### src/rtl/wdg_multistage.sv
// wdg_multistage: multi-stage escalating watchdog timer.
//
// A CNT_W-bit down-counter is loaded from 'reload' whenever the watchdog is
// started or serviced. Each time it reaches zero, the current stage expires:
// its sticky flag in stage_wto is set, wto_pulse fires for one cycle and the
// next stage is loaded. After the last stage expires the block parks in HOLD
// until it is serviced with a kick or disabled with en=0.
//
// Optional feature: define WDG_WINDOW_EN to enable window mode. That adds the
// 'win' input and the sticky 'early_err' output. In window mode, a kick that
// arrives in stage 0 while the counter is still above 'win' counts as a
// premature service: every stage flag is raised at once and the block goes to
// HOLD. Further kicks are then ignored until en=0 or res.
//
// All outputs come straight from flops. Next-state logic is computed in one
// combinational block and registered in one sequential block.

module wdg_multistage #(
   parameter int CNT_W  = 16,
   parameter int NSTAGE = 2
) (
   input  logic              clk,
   input  logic              res,
   input  logic              en,
   input  logic [CNT_W-1:0]  reload,
   input  logic              kick,
`ifdef WDG_WINDOW_EN
   input  logic [CNT_W-1:0]  win,
   output logic              early_err,
`endif
   output logic [NSTAGE-1:0] stage_wto,
   output logic              wto_pulse,
   output logic [CNT_W-1:0]  cnt,
   output logic              active
);

   // Width of the stage index. NSTAGE is at least 2, so this is at least 1.
   localparam int SW = (NSTAGE > 1) ? $clog2(NSTAGE) : 1;

   localparam logic [1:0] ST_IDLE  = 2'd0;
   localparam logic [1:0] ST_COUNT = 2'd1;
   localparam logic [1:0] ST_HOLD  = 2'd2;

   localparam logic [SW-1:0] LAST_STAGE = SW'(NSTAGE - 1);

   // Registered state.
   logic [1:0]        r_state;
   logic [SW-1:0]     r_stage;
   logic [CNT_W-1:0]  r_cnt;
   logic [NSTAGE-1:0] r_wto;
   logic              r_pulse;
   logic              r_active;

   // Next-state values.
   logic [1:0]        w_state;
   logic [SW-1:0]     w_stage;
   logic [CNT_W-1:0]  w_cnt;
   logic [NSTAGE-1:0] w_wto;
   logic              w_pulse;
   logic              w_active;

   logic              w_cntZero;
   logic              w_kickOk;
   logic              w_earlyKick;

`ifdef WDG_WINDOW_EN
   logic              r_early;
   logic              w_early;
`endif

   assign w_cntZero = (r_cnt == '0);

`ifdef WDG_WINDOW_EN
   // Once a premature service has been flagged, kicks are ignored. A kick is
   // premature only in stage 0 of COUNT while the counter is still above win.
   always_comb begin
      w_kickOk    = kick & ~r_early;
      w_earlyKick = w_kickOk & (r_state == ST_COUNT) & (r_stage == '0) & (r_cnt > win);
   end
`else
   // Without window mode, every kick is a valid service.
   always_comb begin
      w_kickOk    = kick;
      w_earlyKick = 1'b0;
   end
`endif

   // Next-state logic. Precedence, highest first: disable, kick, stage
   // expiry, then decrement. Reset is handled in the sequential block.
   always_comb begin
      w_state  = r_state;
      w_stage  = r_stage;
      w_cnt    = r_cnt;
      w_wto    = r_wto;
      w_pulse  = 1'b0;
`ifdef WDG_WINDOW_EN
      w_early  = r_early;
`endif

      if (!en) begin
         w_state = ST_IDLE;
         w_stage = '0;
         w_cnt   = '0;
         w_wto   = '0;
`ifdef WDG_WINDOW_EN
         w_early = 1'b0;
`endif
      end else begin
         case (r_state)
            ST_IDLE: begin
               w_state = ST_COUNT;
               w_stage = '0;
               w_cnt   = reload;
               w_wto   = '0;
            end

            ST_COUNT, ST_HOLD: begin
               if (w_earlyKick) begin
                  w_state = ST_HOLD;
                  w_cnt   = '0;
                  w_wto   = '1;
                  w_pulse = 1'b1;
`ifdef WDG_WINDOW_EN
                  w_early = 1'b1;
`endif
               end else if (w_kickOk) begin
                  w_state = ST_COUNT;
                  w_stage = '0;
                  w_cnt   = reload;
                  w_wto   = '0;
               end else if (r_state == ST_COUNT) begin
                  if (w_cntZero) begin
                     w_wto[r_stage] = 1'b1;
                     w_pulse        = 1'b1;
                     if (r_stage == LAST_STAGE) begin
                        w_state = ST_HOLD;
                        w_cnt   = '0;
                     end else begin
                        w_stage = r_stage + SW'(1);
                        w_cnt   = reload;
                     end
                  end else begin
                     w_cnt = r_cnt - CNT_W'(1);
                  end
               end
            end

            default: begin
               w_state = ST_IDLE;
               w_stage = '0;
               w_cnt   = '0;
               w_wto   = '0;
            end
         endcase
      end

      w_active = (w_state != ST_IDLE);
   end

   // State and output registers with synchronous active-high reset.
   always_ff @(posedge clk) begin
      if (res) begin
         r_state  <= ST_IDLE;
         r_stage  <= '0;
         r_cnt    <= '0;
         r_wto    <= '0;
         r_pulse  <= 1'b0;
         r_active <= 1'b0;
`ifdef WDG_WINDOW_EN
         r_early  <= 1'b0;
`endif
      end else begin
         r_state  <= w_state;
         r_stage  <= w_stage;
         r_cnt    <= w_cnt;
         r_wto    <= w_wto;
         r_pulse  <= w_pulse;
         r_active <= w_active;
`ifdef WDG_WINDOW_EN
         r_early  <= w_early;
`endif
      end
   end

   assign stage_wto = r_wto;
   assign wto_pulse = r_pulse;
   assign cnt       = r_cnt;
   assign active    = r_active;
`ifdef WDG_WINDOW_EN
   assign early_err = r_early;
`endif

endmodule

### config.mk
export PLATFORM = ihp-sg13g2
export DESIGN_NAME = wdg_multistage
export DESIGN_NICKNAME = d
export VERILOG_FILES = /design/src/rtl/wdg_multistage.sv
export SDC_FILE = /design/constraint.sdc
export NUM_CORES = 1
export LEC_CHECK = 0
export ABC_AREA = 1
export ABC_CLOCK_PERIOD_IN_PS = 2800
export BUFFER_PORTS_ARGS = -buffer_cell sg13g2_buf_1
export CAP_MARGIN = 20
export CELL_PAD_IN_SITES_DETAIL_PLACEMENT = 0
export CELL_PAD_IN_SITES_GLOBAL_PLACEMENT = 1
export CORE_MARGIN = 22
export CORE_UTILIZATION = 45
export CTS_CLUSTER_DIAMETER = 120
export CTS_CLUSTER_SIZE = 4
export DETAILED_ROUTE_END_ITERATION = 8
export PLACE_DENSITY_LB_ADDON = 0.1
export SLEW_MARGIN = 30
export SYNTH_ARGS = -nofsm -noshare
export SYNTH_HDL_FRONTEND = slang
export SYNTH_SLANG_ARGS = --single-unit
### constraint.sdc
create_clock -name clk -period 2.8 [get_ports clk]
set_input_delay 0.28 -clock clk [delete_from_list [all_inputs] [get_ports clk]]
set_output_delay 0.28 -clock clk [all_outputs]
set_load 0.1 [all_outputs]
==> results.ini, run 1 <==
[status]
status=finished clean

[hold_path]
hold_class=input pin to flop

[clocking]
path_clk_slew_ns=0.05
clkLatencyLatePin_ns=0.20
hold_buffers=0
cts_sinks=23
cts_tree=done
cts_setup_buffers=0
cts_resized=0
cts_root_buffer=buf_4
clockBufferDepth=2
numCtsBuffers=5
htree_levels=2

[detailed_routing]
initialDrtViolationCount=56
wire_per_inst_um=20.77
firstDrtPassIters=4
via_per_inst=5.229
postRouteAntennaNets=0
drc_errors=0
num_vias=1532
wl_um=6087

[sta]
final-hold-violation-count=0
setup_tns_ns=0
final_max_slew_viol_count=0
finalSetupViolCount=0
tightest_slew_ns=0.4281
finClkSkew_ns=0.003626
min_period_ns=2.260
max_freq_mhz=442.4
rsz0062_at_grt=false
timing.final.crit_share=0.8072
slew_headroom=0.8292
drv_fanout=0
fin_ws_ns=0.5397

[pwr]
vdd_ir_drop_max_mv=2.687
p_seq_frac=0.604
p_sw_w=0.0001965
cellPowerDensity_nw_per_um2=222.5
p_leak_nw=189.1
internal-power_w=0.0005756
switching_share=0.2544
p_clk_frac=0.183
combPwrFrac=0.213

[synth]
synth_cell_types=22
yosysSeqAreaShare=0.3812
synth_xor_area_frac=0.05893
yosysTopAreaCellShare=0.3812
synth_mux_area_frac=0
synth_area_leader_cell=dfrbpq_1
synth-seq-cells=23
synthCells=219
ys_warn_count=1
syn-mean-instance-area_um2=13.50
synth_comb_area_leader=simple AND/OR/NAND/NOR gates
yosys.area_share.simple=0.2947
synth_compound_area_frac=0.1811
synth_area_um2=2956
netlist_top_cells_area=dfrbpq_1 (38%), nand2_1 (11%), a21oi_1 (8.0%)

[critical_path]
cpMostUsedCell=nand3_1
endpoint_kind=flop
critical_path_required_ns=2.88
path_cells=nor2_2, nand3_1, nor3_2, nand3_1, nor3_2, nand3_1, nor3_2, nand3_1, nand2_2, buf_1, inv_4, buf_1, nand2_1, nand2_1, nand2_2, a21oi_2
crit_type=flop to flop
slowest_stage=dfrbpq_1
slowest_delay_ns=0.22
crit_fanout=6
critPathLaunchType=flop
worstPathArrival_ns=2.34

[floorplanning]
rows=21
n_tap_cell=0
die_w_um=125.0
initial_core_util=0.4617
coreArea_um2=6401
die_h_um=125.0
die-area_um2=15640
ios=40

[global_route]
grt_first_pass_wirelength_um=9943
antenna_found_initial=0
grt_max_degree=9
grt_overflow_total=0
grt_usage=0.05657
grt_pass1_vias=1633

[finish]
postLayoutCellArea_um2=3471
stdcell_count=293
final_util=0.5422
antenna_cells=0
final_nets=314
syn_to_final_growth_pct=17.43
drive_above_1_share=0.1229

[placement]
gp_congestion=0.5055
io_buffers=39
hpwl_um=4938
post-place-ws_ns=0.5630
placed_area_um2=3393
dp_cells=287

[job]
cap_violations=0

[Yosys cell counts, drive strengths merged]
library cell   n
nand2         59
a21oi         36
dfrbpq        23
inv           21
nand3         21
o21ai         17
xnor2         12
buf            9
nor2           6
nor3           6
nand2b         3
nor2b          2
or2            2
nand4          1
tiehi          1
[power by group through the flow]
| stage | Sequential [W] | Combinational, W | Clock [W] |
|---|---|---|---|
| final | 0.000466 | 0.000165 | 0.000141 |
| after global routing | 0.000467 | 0.000181 | 0.000160 |
| after CTS | 0.000466 | 0.000165 | 0.000147 |
| after detailed placement | 0.000472 | 0.000165 | 0 |
| after global placement | 0.000472 | 0.000164 | 0 |
| after floorplan | 0.000510 | 0.0000995 | 0 |
[kinds of logic after synthesis]
group,Yosys count
AOI/OAI and AO/OA,53
xor gates and xnor gates,12
buffers and inverters,30
DFF,23
other,1
and+or+nand+nor,100
[area by class of cell]
cell class                 instances  area [um2]
fill                             418        2930
multi-input combinational        165        1580
sequential                        23        1127
timing repair buffer              55       399.2
tie                               23       166.9
inverter                          21       119.8
clock buffer                       5       72.58
clock inverter                     1       5.443
[worst paths after layout]
kind | cells after the start | slack [ns] | startpoint | to
hold reg to reg | 2 | 0.28 | stage_wto[0] | stage_wto[0]
setup / recovery | 16 | 0.54 | cnt[0] | cnt[10]
hold / removal | 2 | 0.25 | kick | wto_pulse
setup reg to reg | 16 | 0.54 | cnt[0] | cnt[10]
[per-layer routing]
| metal | part of all wire | GRT usage | wire, um | up-vias |
|---|---|---|---|---|
| Metal1 | - | - | - | 857 |
| Metal2 | 0.54 | 0.1412 | 3260 | 651 |
| Metal3 | 0.45 | 0.09118 | 2752 | 24 |
| Metal4 | 0.012 | 0 | 74 | 0 |
| Metal5 | 0 | 0 | 0 | - |
[metrics by stage]
stage                     power (W)  hold WS, ns
after floorplan           0.0006090       0.3058
after global placement    0.0006363       0.2729
after detailed placement  0.0006369       0.2760
after CTS                 0.0007783       0.2398
after global routing      0.0008081       0.2451
final                     0.0007722       0.2460
[flip-flops by register name, summed over array words and instances, names as in the netlist]
name	count
stage_wto	2
r_state	2
wto_pulse	1
cnt	16
active	1
r_stage	1
[worst max-delay path, delay by kind of cell (launching register included)]
kind	cells	cell delay, ns
flops	1	0.22
simple gates	12	1.52
buf+inv	3	0.35
compound gates	1	0.05
[layout by cell type, fill, tap and decap left out, drive strengths merged]
cell and n:
a21oi 36, buf 60, dfrbpq 23, inv 22
nand2 59, nand2b 3, nand3 21, nand4 1
nor2 6, nor2b 2, nor3 6, o21ai 17
or2 2, tiehi 23, xnor2 12
(Power assumes the default switching activity.)
==> inputs of run 2 (changes only) <==
--- a/config.mk
+++ b/config.mk
@@ -5,14 +5,14 @@
 export SDC_FILE = /design/constraint.sdc
 export NUM_CORES = 1
 export LEC_CHECK = 0
-export ABC_AREA = 1
-export ABC_CLOCK_PERIOD_IN_PS = 2800
+export ABC_AREA = 0
+export ABC_CLOCK_PERIOD_IN_PS = 2000
 export BUFFER_PORTS_ARGS = -buffer_cell sg13g2_buf_1
 export CAP_MARGIN = 20
 export CELL_PAD_IN_SITES_DETAIL_PLACEMENT = 0
 export CELL_PAD_IN_SITES_GLOBAL_PLACEMENT = 1
 export CORE_MARGIN = 22
-export CORE_UTILIZATION = 45
+export CORE_UTILIZATION = 37
 export CTS_CLUSTER_DIAMETER = 120
 export CTS_CLUSTER_SIZE = 4
 export DETAILED_ROUTE_END_ITERATION = 8
==> constraint.sdc (replaced) <==
create_clock -name clk -period 2 [get_ports clk]
set_input_delay 0.2 -clock clk [delete_from_list [all_inputs] [get_ports clk]]
set_output_delay 0.2 -clock clk [all_outputs]
set_load 0.1 [all_outputs]
==> results.ini, run 2 <==
[detailed_routing]
num_vias=1499  ; -2.2%
firstDrtPassIters=4  ; unchanged
postRouteAntennaNets=0  ; unchanged
wl_um=6455  ; +6.0%
initialDrtViolationCount=98  ; +75%
via_per_inst=5.972  ; +14%
wire_per_inst_um=25.72  ; +24%
drc_errors=0  ; unchanged

[hold_path]
hold-path-cell-count=3  ; +1
hold_class=input pin to flop

[pwr]
cellPowerDensity_nw_per_um2=331.4  ; +49%
vdd_ir_drop_max_mv=1.956  ; -27%
switching_share=0.2470  ; -0.007365
combPwrFrac=0.175  ; -0.038
p_seq_frac=0.628  ; +0.024
p_clk_frac=0.197  ; +0.014
internal-power_w=0.0007839  ; +36%
p_leak_nw=246.8  ; +30%
p_sw_w=0.0002573  ; +31%

[finish]
drive_above_1_share=0.03187  ; -0.09099
final_nets=272  ; -13%
antenna_cells=0  ; unchanged
final.fill_count=450  ; +7.7%
largest_reg_flops=16  ; unchanged
final_cell_mix=buf_1 (49), nand3_1 (31), dfrbpq_1 (23), tiehi (23), o21ai_1 (21)
mostFrequentLayoutCell=buf_1
syn_to_final_growth_pct=19.86
postLayoutCellArea_um2=3143  ; -9.5%

[synth]
netlist_top_cells_area=dfrbpq_1 (43%), nand3_1 (11%), o21ai_1 (7.3%)
synthCells=183  ; -16%
yosysTopAreaCellShare=0.4298  ; +0.04857
synth_most_common_cell=nand3_1
synth-seq-cells=23  ; unchanged
yosysSeqAreaShare=0.4298  ; +0.04857
synth_common_cells=nand3_1 (31), dfrbpq_1 (23), o21ai_1 (21)
syn-mean-instance-area_um2=14.33  ; +6.2%
synth_area_leader_cell=dfrbpq_1
ys_warn_count=1  ; unchanged
synth_cell_types=26  ; +18%
synth-main-ff-cell=dfrbpq_1
synth_area_um2=2622  ; -11%

[placement]
hpwl_um=5176  ; +4.8%
placed_area_um2=3065  ; -9.7%
io_buffers=39  ; unchanged
post-place-ws_ns=0.3622  ; -0.2008 ns
gp_congestion=0.5097  ; +0.83%

[critical_path]
crit_fanout=7  ; +1
crit_cells=6  ; -10
endpoint=cnt[6]
endpoint_kind=flop
critical_path_required_ns=2.07  ; -0.81 ns
critPathLaunchType=flop
crit_type=flop to flop
crit_start=cnt[12]
cp_top_family=simple AND/OR/NAND/NOR gates
r2r-start=cnt[12]
slowest_delay_ns=0.34  ; +0.12 ns
path_buf_inv=1  ; -2
slowest_stage=o21ai_1
worstPathArrival_ns=1.75  ; -0.59 ns
ff2ff_setup_slack_ns=0.32  ; -0.22 ns
path_cells=nor4_2, nand3_1, o21ai_1, buf_1, nand2_1, a21oi_1
r2r_cells=6  ; -10
r2r-end=cnt[6]

[clocking]
hold_buffers=0  ; unchanged
cts_resized=0  ; unchanged
path_clk_slew_ns=0.05  ; about the same
cts_root_buffer=buf_4
numCtsBuffers=5  ; unchanged
cts_tree=done
cts_setup_buffers=0  ; unchanged
cts_sinks=23  ; unchanged
htree_levels=2  ; unchanged
clockBufferDepth=2  ; unchanged
clkLatencyLatePin_ns=0.20  ; about the same

[sta]
hold_slack_ns=0.1640  ; -0.08197 ns
timing.final.crit_share=0.8380  ; +0.03079
finClkSkew_ns=0.005657  ; +0.002032 ns
rsz0062_at_grt=false
finalSetupViolCount=0  ; unchanged
setup_tns_ns=0  ; unchanged
max_freq_mhz=596.6  ; +35%
tightest_slew_ns=0.4438  ; +0.01561 ns
slew_headroom=0.8230  ; -0.006224
fin_ws_ns=0.3239  ; -0.2158 ns
min_period_ns=1.676  ; -0.5842 ns
drv_fanout=0  ; unchanged
final-hold-violation-count=0  ; unchanged
final_max_slew_viol_count=0  ; unchanged

[status]
status=finished clean

[global_route]
grt_overflow_total=0  ; unchanged
grt_pass1_vias=1587  ; -2.8%
grt_max_degree=9  ; unchanged
grt_first_pass_wirelength_um=10330  ; +3.9%
grt_usage=0.05719  ; +0.0006269
antenna_found_initial=0  ; unchanged

[floorplanning]
n_tap_cell=0  ; unchanged
coreArea_um2=6985  ; +9.1%
rows=22  ; +4.8%
die_w_um=128.2  ; +2.5%
die-area_um2=16430  ; +5.1%
ios=40  ; unchanged
die_h_um=128.2  ; +2.5%
initial_core_util=0.3753  ; -0.08641

[job]
cap_violations=0  ; unchanged

## run 2: cell types whose count changed after synthesis, sizes merged, moves of 7 or more
cell and change:
inv -9, xnor2 -10, nand2 -52, a21oi -26, nand3 +10, nor2 +7
## run 2: logic make-up (layout without fill, tap and decap cells)
family          after synthesis  count (layout)  share of synthesized area
compound gates               42              42                     0.1612
simple gates                 91              91                     0.3239
flops                        23              23                     0.4298
xor+xnor                      4               4                    0.02215
mux                           1               1                   0.007613
buf+inv                      21              67                    0.05260
other cells                   1              23                   0.002768
## run 2: power groups by stage
| stage | registers (W) | logic [W] | clock network [W] |
|---|---|---|---|
| final | 0.000654 | 0.000182 | 0.000205 |
| after global routing | 0.000655 | 0.000198 | 0.000230 |
| after CTS | 0.000654 | 0.000181 | 0.000212 |
| after detailed placement | 0.000663 | 0.000181 | 0 |
| after global placement | 0.000662 | 0.000180 | 0 |
| after floorplan | 0.000714 | 0.0000882 | 0 |
## run 2: layout make-up
class / count / area, um2 / area share
Multi-Input combinational cell: 138 / 1350 / 0.4296
Sequential cell: 23 / 1127 / 0.3585
Timing Repair Buffer: 49 / 355.6 / 0.1132
Clock inverter: 1 / 5.443 / 0.001732
Tie cell: 23 / 166.9 / 0.05312
Clock buffer: 5 / 72.58 / 0.02309
Inverter: 12 / 65.32 / 0.02079
## run 2: worst min-delay path by stage
stage | slack, ns | to | startpoint
5_1_grt | 0.16 | cnt[0] | reload[0]
6_report | 0.16 | cnt[0] | reload[0]
2_1_floorplan | 0.26 | wto_pulse | kick
3_5_place_dp | 0.35 | stage_wto[1] | stage_wto[1]
4_1_cts | 0.16 | cnt[0] | reload[0]
3_3_place_gp | 0.34 | stage_wto[0] | stage_wto[0]
## run 2: stage by stage
stage | util | cells | power (W)
CTS | 0.4499 | 251 | 0.001047
detailed placement | 0.4387 | 245 | 0.0008433
finish | 0.4499 | 251 | 0.001041
global placement | 0.4387 | 245 | 0.0008421
floorplan | - | 205 | 0.0008025
global route | 0.4499 | 251 | 0.001082
## run 2: layer usage
metal | global-route usage | part of all wire | routed length [um]
Metal5 | 0 | 0 | 0
Metal4 | 0 | 0.0091 | 59
Metal3 | 0.08898 | 0.45 | 2935
Metal2 | 0.1473 | 0.54 | 3461
## run 2: worst reg2reg max path, stage by stage, from the launching register on
cell and delay, ns:
dfrbpq_1 0.25, nor4_2 0.31, nand3_1 0.24, o21ai_1 0.34, buf_1 0.24, nand2_1 0.10
a21oi_1 0.08
